<file path="src/rtl/triangle_sequencer.sv">
// rtl/triangle_sequencer.sv - frame sequencer keeping three triangles in flight across fetch/vertex/pixel stages
// Optional watchdog on each WAIT phase: define TRI_SEQ_TIMEOUT_EN.
module triangle_sequencer #(
    parameter int MADDR_WIDTH    = 32,
    parameter int VERTEX_STRIDE  = 18,
    parameter int COLOR_STRIDE   = 2,
    parameter int TIMEOUT_CYCLES = 1048576
) (
    input  logic                   clk,
    input  logic                   reset_n,
    input  logic                   frame_start,
    input  logic [31:0]            triangles_count,
    input  logic [MADDR_WIDTH-1:0] base_addr_vertex,
    input  logic [MADDR_WIDTH-1:0] base_addr_color,
    input  logic                   irq_ack,
    input  logic                   fetch_eoc,
    input  logic                   ver_eoc,
    input  logic                   pix_eoc,
    output logic                   fetch_start,
    output logic                   ver_start,
    output logic                   pix_start,
    output logic [MADDR_WIDTH-1:0] fetch_addr_vertex,
    output logic [MADDR_WIDTH-1:0] fetch_addr_color,
    output logic                   advance,
    output logic                   busy,
    output logic                   frame_done,
    output logic [31:0]            triangles_done,
    output logic                   irq,
    output logic                   error
);

    typedef enum logic [1:0] {IDLE, ADVANCE, START, WAIT} state_t;

    state_t                 state;
    logic [31:0]            count;
    logic [31:0]            issued;
    logic [MADDR_WIDTH-1:0] next_vertex;
    logic [MADDR_WIDTH-1:0] next_color;
    logic                   v_f, v_v, v_p;
    logic                   d_f, d_v, d_p;
    logic                   new_v_f;
    logic                   stages_done;
    logic                   timeout_hit;

    assign new_v_f     = (issued < count);
    // Eocs landing in the current WAIT cycle count, so the advance is not delayed by a cycle.
    assign stages_done = (d_f | fetch_eoc | !v_f) &
                         (d_v | ver_eoc   | !v_v) &
                         (d_p | pix_eoc   | !v_p);

`ifdef TRI_SEQ_TIMEOUT_EN
    localparam int WD_W = $clog2(TIMEOUT_CYCLES + 1);

    logic [WD_W-1:0] wd_cnt;

    assign timeout_hit = (state == WAIT) && !stages_done &&
                         (wd_cnt == WD_W'(TIMEOUT_CYCLES - 1));

    always_ff @(posedge clk or negedge reset_n) begin
        if (!reset_n) begin
            wd_cnt <= '0;
            error  <= 1'b0;
        end else begin
            if (state == WAIT)
                wd_cnt <= wd_cnt + 1'b1;
            else
                wd_cnt <= '0;
            if (state == IDLE && frame_start)
                error <= 1'b0;
            else if (timeout_hit)
                error <= 1'b1;
        end
    end
`else
    assign timeout_hit = 1'b0;
    assign error       = 1'b0;
`endif

    always_ff @(posedge clk or negedge reset_n) begin
        if (!reset_n) begin
            state             <= IDLE;
            count             <= '0;
            issued            <= '0;
            next_vertex       <= '0;
            next_color        <= '0;
            v_f               <= 1'b0;
            v_v               <= 1'b0;
            v_p               <= 1'b0;
            d_f               <= 1'b0;
            d_v               <= 1'b0;
            d_p               <= 1'b0;
            fetch_start       <= 1'b0;
            ver_start         <= 1'b0;
            pix_start         <= 1'b0;
            fetch_addr_vertex <= '0;
            fetch_addr_color  <= '0;
            advance           <= 1'b0;
            busy              <= 1'b0;
            frame_done        <= 1'b0;
            triangles_done    <= '0;
            irq               <= 1'b0;
        end else begin
            fetch_start <= 1'b0;
            ver_start   <= 1'b0;
            pix_start   <= 1'b0;
            advance     <= 1'b0;
            frame_done  <= 1'b0;
            // Later set assignments override this, so a same-cycle set wins over ack.
            if (irq_ack)
                irq <= 1'b0;

            case (state)
                IDLE: begin
                    if (frame_start) begin
                        count          <= triangles_count;
                        next_vertex    <= base_addr_vertex;
                        next_color     <= base_addr_color;
                        issued         <= '0;
                        triangles_done <= '0;
                        if (triangles_count == 32'd0) begin
                            frame_done <= 1'b1;
                            irq        <= 1'b1;
                        end else begin
                            busy    <= 1'b1;
                            advance <= 1'b1;
                            state   <= ADVANCE;
                        end
                    end
                end

                ADVANCE: begin
                    v_p <= v_v;
                    v_v <= v_f;
                    v_f <= new_v_f;
                    if (v_p)
                        triangles_done <= triangles_done + 32'd1;
                    if (new_v_f) begin
                        fetch_addr_vertex <= next_vertex;
                        fetch_addr_color  <= next_color;
                        next_vertex       <= next_vertex + MADDR_WIDTH'(VERTEX_STRIDE);
                        next_color        <= next_color + MADDR_WIDTH'(COLOR_STRIDE);
                        issued            <= issued + 32'd1;
                    end
                    if (!new_v_f && !v_f && !v_v) begin
                        frame_done <= 1'b1;
                        irq        <= 1'b1;
                        busy       <= 1'b0;
                        state      <= IDLE;
                    end else begin
                        fetch_start <= new_v_f;
                        ver_start   <= v_f;
                        pix_start   <= v_v;
                        state       <= START;
                    end
                end

                START: begin
                    d_f   <= 1'b0;
                    d_v   <= 1'b0;
                    d_p   <= 1'b0;
                    state <= WAIT;
                end

                WAIT: begin
                    if (timeout_hit) begin
                        v_f   <= 1'b0;
                        v_v   <= 1'b0;
                        v_p   <= 1'b0;
                        irq   <= 1'b1;
                        busy  <= 1'b0;
                        state <= IDLE;
                    end else if (stages_done) begin
                        advance <= 1'b1;
                        state   <= ADVANCE;
                    end else begin
                        d_f <= d_f | (fetch_eoc & v_f);
                        d_v <= d_v | (ver_eoc & v_v);
                        d_p <= d_p | (pix_eoc & v_p);
                    end
                end

                default: state <= IDLE;
            endcase
        end
    end

endmodule
</file>
<file path="config.mk">
export PLATFORM = ihp-sg13g2
export DESIGN_NAME = triangle_sequencer
export DESIGN_NICKNAME = d
export VERILOG_FILES = /design/src/rtl/triangle_sequencer.sv
export SDC_FILE = /design/constraint.sdc
export NUM_CORES = 1
export LEC_CHECK = 0
export BUFFER_PORTS_ARGS = -buffer_cell sg13g2_buf_2
export CAP_MARGIN = 10
export CORE_AREA = 20 20 220 223
export DETAILED_ROUTE_END_ITERATION = 10
export DIE_AREA = 0 0 240 243
export HOLD_SLACK_MARGIN = 0.15
export MAX_ROUTING_LAYER = Metal4
export PLACE_DENSITY = 0.81
export SYNTH_ARGS = -nofsm -noshare
export SYNTH_HDL_FRONTEND = slang
export SYNTH_SLANG_ARGS = --single-unit
export TNS_END_PERCENT = 50
</file>
<file path="constraint.sdc">
create_clock -name clk -period 2.3 [get_ports clk]
set_clock_uncertainty 0.15 [all_clocks]
set_input_delay 0.345 -clock clk [delete_from_list [all_inputs] [get_ports clk]]
set_output_delay 0.345 -clock clk [all_outputs]
set_load 0.01 [all_outputs]
</file>
==> results of run 1 <==
==> worst min-delay path: cells and delay by family (launching register included) <==
family / cells / cell delay [ns]
AND/OR/NAND/NOR: 1 / 0.04
AO/OA/AOI/OAI: 1 / 0.04
flip-flops: 1 / 0.17
==> logic make-up (layout without fill, tap and decap cells) <==
| logic type | Yosys count | in the layout | synth area share [%] |
|---|---|---|---|
| XOR/XNOR | 40 | 40 | 2.58 |
| flip-flops | 239 | 239 | 52.0 |
| buffers and inverters | 168 | 568 | 6.41 |
| other | 1 | 1 | 0.0322 |
| multiplexers | 83 | 83 | 6.69 |
| AND/OR/NAND/NOR | 546 | 546 | 22.0 |
| AO/OA/AOI/OAI | 237 | 237 | 10.3 |
==> area by class of cell <==
| cell class | count | area, um2 |
|---|---|---|
| tie | 1 | 7.26 |
| clock inverter | 1 | 5.44 |
| clock buffer | 41 | 1660 |
| fill | 1672 | 11300 |
| inverter | 65 | 356 |
| timing repair buffer | 461 | 4820 |
| multi-input combinational | 906 | 9370 |
| sequential | 239 | 11700 |
==> power by group through the flow <==
stage          clock, uW  combinational (uW)  sequential (uW)
2_1_floorplan          0                3010             8500
3_3_place_gp           0                3970             8780
3_5_place_dp           0                4110             8830
4_1_cts             3540                4340             8800
5_1_grt             3690                4870             8980
6_report            3530                4450             8830
==> registers in the layout, indices dropped and copies added, names as in the netlist, 2 cells and up <==
| name | cells |
|---|---|
| fetch_addr_vertex | 32 |
| fetch_addr_color | 32 |
| state | 2 |
| triangles_done | 32 |
| next_color | 32 |
| next_vertex | 32 |
| issued | 32 |
| count | 32 |
==> path summary, 6_finish.rpt <==
| check | startpoint | depth (start not counted) | slack, ns | to |
|---|---|---|---|---|
| min in group asynchronous | reset_n | 1 | 0.16 | fetch_addr_vertex[29]$_DFFE_PN0P_ |
| min | fetch_addr_color[4]$_DFFE_PN0P_ | 2 | 0.14 | fetch_addr_color[4]$_DFFE_PN0P_ |
| min reg2reg | fetch_addr_color[4]$_DFFE_PN0P_ | 2 | 0.14 | fetch_addr_color[4]$_DFFE_PN0P_ |
| max | count[27]$_DFFE_PN0P_ | 12 | 0.13 | fetch_addr_color[15]$_DFFE_PN0P_ |
| max in group asynchronous | reset_n | 4 | 1.19 | next_vertex[0]$_DFFE_PN0P_ |
| max reg2reg | count[27]$_DFFE_PN0P_ | 12 | 0.13 | fetch_addr_color[15]$_DFFE_PN0P_ |
==> metal layers <==
layer / track usage [%] / vias up
Metal1: - / 5550
Metal5: - / -
Metal4: 0.595 / 0
Metal3: 17.2 / 433
Metal2: 30.1 / 5263
==> cells in the final DEF (no fill, tap or decap), types with 12 or more instances in the layout <==
cell,instances
a21o_1,15
a21oi_1,43
a22oi_1,48
and2_1,26
buf_1,129
buf_16,32
buf_2,217
buf_8,15
dfrbpq_1,239
dlygate4sd3_1,103
inv_1,65
mux2_1,83
nand2_1,144
nand2b_1,31
nand3_1,65
nand4_1,42
nor2_1,97
nor2b_1,21
nor3_1,31
nor4_1,19
o21ai_1,126
or3_1,14
or4_1,12
xnor2_1,12
xor2_1,28
==> per-stage QoR <==
step | hold WS (ns) | instances | power [uW]
floorplan | 0.120 | 1314 | 11500
global placement | 0.121 | 1569 | 12700
detailed placement | 0.127 | 1569 | 12900
CTS | 0.150 | 1714 | 16700
global route | 0.154 | 1714 | 17500
finish | 0.136 | 1714 | 16800
==> timing repair <==
| action | CTS | global route |
|---|---|---|
| hold buffers | 103 | 0 |
| endpoints found under the setup margin | 0 | 17 |
| endpoints found under the hold margin | 101 | 0 |
| setup buffers | 0 | 0 |
| gates resized for setup | 0 | 5 |
==> results by group, run 1 <==
Finish
  • Post-layout util: 71.2%
  • Final net count: 1816
  • Synth-to-layout area growth: 24.1%
  • Design Area, Final: 27900 um2
  • Share of layout cells above drive strength 1: 16.6%
  • Antenna cells: 0

Critical path
  • Crit. End Element: flip-flop
  • Worst Path Max Fanout: 8
  • Critical path class: flip-flop to flip-flop
  • WP data required: 2.31 ns
  • CP startpoint kind: flip-flop
  • WP buf/inv: 4
  • Arr. time, crit path: 2.18 ns
  • CP max-delay cell: nand4_1
  • Worst path cell trace: or2_1 > a221oi_1 > nand4_1 > nor4_1 > o21ai_1 > nand4_1 > buf_4 > buf_2 > buf_4 > buf_1 > nand2_1 > o21ai_1
  • Cell family with most CP delay: simple AND/OR/NAND/NOR gates
  • Max incr delay on CP: 0.23 ns

Place
  • Placed Area: 24500 um2
  • GP Congestion: 0.697
  • IO Port Bufs: 205
  • Post-DP HPWL: 37500 um
  • Pre-CTS WS: 0.0822 ns

Power and ir drop
  • Worst vdd ir: 9.40 mV
  • Power Internal: 12300 uW
  • P_sw: 4490 uW
  • Pwr Density: 602 nW/um2
  • Logic pwr share: 26.5%
  • Seq pwr share: 52.5%
  • Leak: 0.937 uW
  • Sw frac: 26.7%
  • Clock power frac: 21.0%

Logic synthesis
  • Sequential cell area fraction in the yosys report: 52.0%
  • #FFs+latches synth: 239
  • Cell area after synthesis: 22500 um2
  • Post-synth top area share: 52.0%
  • YS warnings: 1
  • Synth Instances: 1314
  • Commonest cells in the netlist: dfrbpq_1 (239), nand2_1 (144), o21ai_1 (126), nor2_1 (97), mux2_1 (83)
  • Most common cell in the netlist: dfrbpq_1
  • Syn_nets: 1417
  • Predominant post-synthesis flop cell: dfrbpq_1
  • Syn avg cell area: 17.1 um2
  • Count of cell types in the netlist: 36
  • Post-synth top area cell: dfrbpq_1
  • Ranking of synthesized cells by area: dfrbpq_1 (52%), mux2_1 (6.7%), o21ai_1 (5.1%)

Global route
  • Number of antenna violations at the first check in global routing: 0
  • Total gr overflow: 0
  • Total track usage: 16.1%
  • Pin count of the biggest net entering global routing: 9
  • First-pass GRT wire length: 80400 um
  • Vias in the first global route: 11229

Clock tree
  • CTS H-tree depth: 3
  • CTS sink count: 239
  • Clock slew at reported path FFs: 0.03 ns
  • CTS max path bufs: 3
  • CTS tree: done
  • Clk root buf: buf_8
  • TritonCTS Buffers: 39
  • Clock latency at the later pin of the worst-skew pair: 0.29 ns

Route
  • Highest metal used: Metal4
  • Vias: 11246
  • Via-per-instance ratio: 6.56
  • WL Metal3: 22400 um
  • Pre-antenna DRT Iters: 4
  • Metal4 Routed Length: 2630 um
  • Number of remaining DRC errors: 0
  • ANT nets after route: 0
  • DRT iter0 DRCs: 756
  • Metal2 Routed Length: 27600 um
  • Wire per inst: 30.7 um
  • WL final: 52600 um

STA
  • Setup violations, final: 0
  • Fin. Hold Viols: 0
  • Least-Margin Pin Slew: 0.385 ns
  • Final critical-path share of the clock period: 94.5%
  • Setup TNS: 0 ns
  • Fin. max-slew vios: 0
  • Final Worst Setup Slack: 0.127 ns
  • Post-route minimum period: 2.17 ns
  • Max-fanout violation count: 0
  • Fmax: 460 MHz
  • Slew HR: 84.6%

Floorplan
  • Die X-Extent: 240 um
  • TAP cells: 0
  • Num rows: 52
  • Die ar.: 58300 um2
  • Ports: 207
  • Initial core utilization: 57.4%
  • Die H: 243 um
  • Core footprint: 39200 um2

Status
  • Status: completed

Min path
  • HP Class: flip-flop to flip-flop

Job
  • Max_cap viols: 0
No activity file was read; power rests on OpenSTA's default activity.
==> run 2, diff against run 1 <==
- BUFFER_PORTS_ARGS: -buffer_cell sg13g2_buf_2 -> -buffer_cell sg13g2_buf_4
- SETUP_SLACK_MARGIN: not set -> 0.15
==> run 2 against run 1 <==
  * Combinational power is 7.6% higher
  * Sequential power hardly changed
  * Critical path depth is 3 higher
  * Count of clock-buffer cells in the layout is the same
  * Global-route usage down 0.14 points
  * Sequential share of layout area shrank 1.8 points
  * Routed wire length fell by 0.85%
  * Critical path type unchanged
==> results by group, run 2 (synthesized netlist as in run 1, its figures left out) <==
Floorplan
  • Ports: 207
  • Die ar.: 58300 um2
  • Initial core utilization: 57.4%
  • Die X-Extent: 240 um
  • Num rows: 52
  • Die H: 243 um
  • Core footprint: 39200 um2
  • TAP cells: 0

Power and ir drop
  • Leak: 0.900 uW
  • Pwr Density: 587 nW/um2
  • Worst vdd ir: 9.55 mV

STA
  • WHS: 0.154 ns
  • Least-Margin Pin Slew: 0.382 ns
  • Final critical-path share of the clock period: 91.8%
  • Fin. Hold Viols: 0
  • Fmax: 473 MHz
  • Post-route minimum period: 2.11 ns
  • Setup violations, final: 0
  • Setup TNS: 0 ns
  • RSZ-0062 raised after global routing: yes
  • Fin. max-slew vios: 0
  • Max-fanout violation count: 0
  • Slew HR: 84.8%

Clock tree
  • CTS sink count: 239
  • CTS max path bufs: 3
  • Clk root buf: buf_8
  • Clock latency at the later pin of the worst-skew pair: 0.29 ns
  • TritonCTS Buffers: 39
  • CTS H-tree depth: 3
  • Clock slew at reported path FFs: 0.03 ns
  • CTS tree: done

Critical path
  • Arr. time, crit path: 2.12 ns
  • Worst Path Max Fanout: 8
  • CP startpoint kind: flip-flop
  • Crit. End Element: flip-flop
  • R2R depth: 15
  • WP data required: 2.31 ns
  • Critical path class: flip-flop to flip-flop
  • R2r endpoint: fetch_addr_color[17]$_DFFE_PN0P_
  • FF-to-FF Start: issued[25]$_DFFE_PN0P_
  • R2r setup slk: 0.19 ns

Job
  • Max_cap viols: 0

Route
  • Via-per-instance ratio: 6.49
  • ANT nets after route: 0
  • WL final: 52100 um
  • DRT iter0 DRCs: 659
  • Number of remaining DRC errors: 0
  • Wire per inst: 30.3 um
  • Pre-antenna DRT Iters: 5
  • Vias: 11177

Finish
  • Commonest non-fill, non-tap cells in the layout: dfrbpq_1 (236), buf_4 (211), nand2_1 (144)
  • Final cell count without fillers: 1722
  • FILL cells: 1555
  • Commonest non-fill, non-tap cell in the layout: dfrbpq_1
  • Antenna cells: 0
  • Synth-to-layout area growth: 29.8%
  • Share of layout cells above drive strength 1: 18.1%
  • Final net count: 1824

Min path
  • HP Start: fetch_addr_vertex[20]$_DFFE_PN0P_
  • Worst Hold Path Cells: 2
  • HP Class: flip-flop to flip-flop
  • Worst Hold Endpoint: fetch_addr_vertex[20]$_DFFE_PN0P_

Global route
  • Total track usage: 15.9%
  • Total gr overflow: 0
  • Pin count of the biggest net entering global routing: 9
  • First-pass GRT wire length: 79600 um
  • Vias in the first global route: 11078
  • Number of antenna violations at the first check in global routing: 0

Place
  • Post-Place Cells: 1572
  • Post-DP HPWL: 38300 um
  • GP Congestion: 0.703
  • IO Port Bufs: 205

Status
  • Status: completed
-- run 2: worst max path at each step --
stage                                 startpoint                                to  slack (ns)  cells after the start
after floorplan            issued[6]$_DFFE_PN0P_        next_color[17]$_DFFE_PN0P_        0.54                     12
after global placement    issued[18]$_DFFE_PN0P_             issued[2]$_DFFE_PN0P_        0.21                     11
after detailed placement  issued[18]$_DFFE_PN0P_            issued[14]$_DFFE_PN0P_        0.10                     11
after CTS                 issued[18]$_DFFE_PN0P_  fetch_addr_color[16]$_DFFE_PN0P_        0.15                     12
after global routing      issued[25]$_DFFE_PN0P_  fetch_addr_color[17]$_DFFE_PN0P_        0.07                     15
final                     issued[25]$_DFFE_PN0P_  fetch_addr_color[17]$_DFFE_PN0P_        0.19                     15
-- run 2: area by class of cell --
| class | count | area [um2] | area share [%] |
|---|---|---|---|
| Timing Repair Buffer | 469 | 6070 | 20.8 |
| Tie cell | 1 | 7.26 | 0.0248 |
| Multi-Input combinational cell | 906 | 9390 | 32.2 |
| Inverter | 65 | 356 | 1.22 |
| Sequential cell | 239 | 11700 | 40.1 |
| Clock buffer | 41 | 1660 | 5.70 |
| Clock inverter | 1 | 5.44 | 0.0186 |
-- run 2: power breakdown --
part           internal [uW]  switching (uW)
Sequential              7840             996
Combinational           2500            2290
Clock                   2310            1220
Total                  12700            4500
-- run 2: stage by stage --
stage / cell area (um2) / worst slack (ns) / util [%] / power (uW)
finish: 29200 / 0.187 / 74.4 / 17200
detailed placement: 25700 / 0.105 / 65.6 / 13300
global route: 29200 / 0.0685 / 74.4 / 17900
global placement: 25700 / 0.208 / 65.6 / 13100
CTS: 29100 / 0.151 / 74.2 / 17000
floorplan: 22500 / 0.539 / - / 11500
-- run 2: timing repair --
action,CTS,global route
setup endpoints to repair,44,89
pin swaps,0,3
resized for setup,2,17
hold buffers,103,0
setup buffers,0,5
hold endpoints to repair,102,0
-- run 2: metal layers --
metal	GRT usage, %	wire length, um
Metal3	16.9	22000
Metal5	-	0
Metal4	0.347	2020
Metal2	30.3	28100
-- run 2: worst max-delay path, cell delays in order, from the launching register on --
cell	delay (ns)
dfrbpq_1	0.23
inv_1	0.09
a221oi_1	0.19
nand4_1	0.14
buf_2	0.13
buf_1	0.07
a21o_1	0.10
a21o_1	0.13
nand4_1	0.06
buf_4	0.11
buf_2	0.10
buf_4	0.13
buf_4	0.13
buf_2	0.11
nand2_1	0.08
o21ai_1	0.06
==> run 3, diff against run 2 <==
- ABC_AREA: not set -> 1
- CORE_AREA: 20 20 220 223 -> 20 20 215 218
- DIE_AREA: 0 0 240 243 -> 0 0 235 238
- PLACE_DENSITY: 0.81 -> 0.82
==> run 3 against run 2 <==
  * The flow now finishes with violations (setup timing)
  * Combinational power increased by 33%
  * Die area decreased by 4.1%
  * Critical path depth increased by 5
  * Largest power group unchanged
  * Critical path type unchanged
  * Utilization increased by 14 points
  * Synthesized cell count increased by 5.3%
  * Count of clock-buffer cells in the layout unchanged
  * Setup slack got worse by 0.77 ns
==> results by group, run 3 <==
Status
  • Status: complete, but fails checks
  • Failing checks: setup timing

Critical path
  • Worst Path Max Fanout: 3
  • Crit. End Element: flip-flop
  • R2R depth: 20
  • Arr. time, crit path: 2.91 ns
  • Critical path class: flip-flop to flip-flop
  • FF-to-FF Start: next_vertex[3]$_DFFE_PN0P_
  • CP startpoint kind: flip-flop
  • WP data required: 2.32 ns
  • Crit. Startpoint: next_vertex[3]$_DFFE_PN0P_

Logic synthesis
  • Predominant post-synthesis flop cell: dfrbpq_1
  • Count of cell types in the netlist: 33
  • Post-synth top area share: 55.0%
  • Syn avg cell area: 15.4 um2
  • Post-synth top area cell: dfrbpq_1
  • Cell area after synthesis: 21300 um2
  • Xor/xnor cell area share of the yosys netlist: 0.682%
  • Synth Instances: 1383
  • Post-synthesis compound-gate area fraction: 8.21%
  • Syn_nets: 1486
  • Ranking of synthesized cells by area: dfrbpq_1 (55%), nand2_1 (9.0%), nor2_1 (5.0%)
  • Simple-gate share of the synthesized area: 27.6%
  • Sequential cell area fraction in the yosys report: 55.0%
  • YS warnings: 1
  • Multiplexer share of the synthesized area: 2.14%
  • Largest family of logic cells by synthesized area: simple AND/OR/NAND/NOR gates
  • Most common cell in the netlist: nand2_1
  • #FFs+latches synth: 239
  • Commonest cells in the netlist: nand2_1 (264), dfrbpq_1 (239), inv_1 (166), nor2_1 (146), nand3_1 (107)

Global route
  • Number of antenna violations at the first check in global routing: 0
  • Total gr overflow: 0
  • Total track usage: 18.7%
  • Pin count of the biggest net entering global routing: 9
  • First-pass GRT wire length: 90100 um
  • Vias in the first global route: 12587

Route
  • Number of remaining DRC errors: 0
  • Via-per-instance ratio: 6.70
  • Metal4 Routed Length: 10000 um
  • WL Metal3: 26800 um
  • WL final: 72800 um
  • Metal2 Routed Length: 35900 um
  • Vias: 14459
  • DRT iter0 DRCs: 1741
  • Pre-antenna DRT Iters: 5
  • ANT nets after route: 0
  • Wire per inst: 33.7 um

Floorplan
  • Die H: 238 um
  • Initial core utilization: 56.8%
  • Die ar.: 55900 um2
  • Ports: 207
  • Die X-Extent: 235 um
  • Num rows: 51
  • TAP cells: 0
  • Core footprint: 37500 um2

STA
  • Fmax: 347 MHz
  • Final Worst Setup Slack: -0.585 ns
  • Max-fanout violation count: 0
  • Fin. Hold Viols: 0
  • Post-route minimum period: 2.89 ns
  • Slew HR: 85.5%
  • Fin. max-slew vios: 0
  • RSZ-0062 raised after global routing: yes
  • Least-Margin Pin Slew: 0.365 ns
  • Setup violations, final: 60
  • Final critical-path share of the clock period: 125%

Power and ir drop
  • Pwr Density: 559 nW/um2
  • Worst vdd ir: 20.6 mV
  • Leak: 0.677 uW

Place
  • Pre-CTS WS: -0.128 ns
  • GP Congestion: 0.682
  • Post-DP HPWL: 36900 um
  • IO Port Bufs: 205

Finish
  • Share of layout cells above drive strength 1: 26.7%
  • Commonest non-fill, non-tap cells in the layout: buf_1 (336), dfrbpq_1 (227), buf_4 (215)
  • Synth-to-layout area growth: 55.7%
  • Final net count: 2260
  • Antenna cells: 0
  • Commonest non-fill, non-tap cell in the layout: buf_1
  • Post-layout util: 88.4%

Min path
  • HP Class: flip-flop to flip-flop
  • Worst Hold Path Cells: 2
  • HP Start: fetch_addr_vertex[14]$_DFFE_PN0P_

Clock tree
  • CTS H-tree depth: 3
  • TritonCTS Buffers: 39
  • Clk root buf: buf_8
  • CTS sink count: 239
  • Clock slew at reported path FFs: 0.03 ns
  • CTS tree: done
  • CTS max path bufs: 3
  • Clock latency at the later pin of the worst-skew pair: 0.29 ns

Job
  • Max_cap viols: 0
run 3: cell type report:
type | count | area, um2
timing repair buffer | 790 | 9880
tie | 1 | 7.26
inverter | 168 | 1000
clock inverter | 1 | 5.44
multi-input combinational | 918 | 8830
clock buffer | 41 | 1660
fill | 911 | 4360
sequential | 239 | 11700
run 3: path summary, 6_finish.rpt:
path	to	slack, ns
worst max-delay path	next_vertex[26]$_DFFE_PN0P_	-0.59
worst min-delay path	fetch_addr_vertex[14]$_DFFE_PN0P_	0.15
worst max register to register	next_vertex[26]$_DFFE_PN0P_	-0.59
worst min register to register	fetch_addr_vertex[14]$_DFFE_PN0P_	0.15
max in group asynchronous	fetch_addr_vertex[2]$_DFFE_PN0P_	1.13
min in group asynchronous	count[20]$_DFFE_PN0P_	0.28
run 3: cells by family (layout without fill, tap and decap cells):
logic type                count (synthesis)  in the layout
other                                     1              1
buffers and inverters                   225           1000
AOI/OAI and AO/OA                       179            179
xor gates and xnor gates                 10             10
muxes                                    25             25
DFF                                     239            239
and+or+nand+nor                         704            704
run 3: through the flow:
step                      cell area [um2]  cells  TNS [ns]  power (uW)  hold WS, ns
after CTS                           30700   2092         0       16400        0.150
after global routing                33100   2158    -26.07       19100        0.166
after global placement              25400   1720         0       12300        0.130
after detailed placement            25400   1720    -0.421       12500        0.134
final                               33100   2158    -16.33       18500        0.147
after floorplan                     21400   1383     -1.10       10500        0.121
run 3: what timing repair did:
| action | CTS | global route |
|---|---|---|
| pin swaps | 45 | 104 |
| setup buffers | 213 | 66 |
| endpoints found under the setup margin | 110 | 181 |
| hold buffers | 117 | 0 |
| gates resized for setup | 38 | 306 |
| endpoints found under the hold margin | 117 | 0 |
run 3: where the power goes:
group	total, uW	internal [uW]	switching [uW]
combinational	6390	3230	3160
sequential	8540	7730	803
clock	3580	2310	1280
total	18500	13300	5240
run 3: metal layers:
| metal | up-vias | GRT usage, % | part of all wire (%) |
|---|---|---|---|
| Metal1 | 6313 | - | - |
| Metal2 | 6783 | 36.3 | 49 |
| Metal3 | 1363 | 18.2 | 37 |
| Metal4 | 0 | 1.65 | 14 |
| Metal5 | - | - | 0 |
run 3: worst max-delay path: stages (launching register included):
cell and delay, ns:
dfrbpq_2 0.20, nand3_1 0.19, nand2_2 0.08, nand4_1 0.17, nor3_2 0.19, nand4_1 0.18
buf_2 0.14, nor3_2 0.11, nand4_1 0.20, nor3_2 0.12, nand3_1 0.17, nor3_2 0.16
buf_1 0.12, buf_1 0.09, buf_2 0.10, nand2_2 0.07, nor2_2 0.09, inv_2 0.05
nand2_2 0.04, nand3_1 0.08, nand3_1 0.06
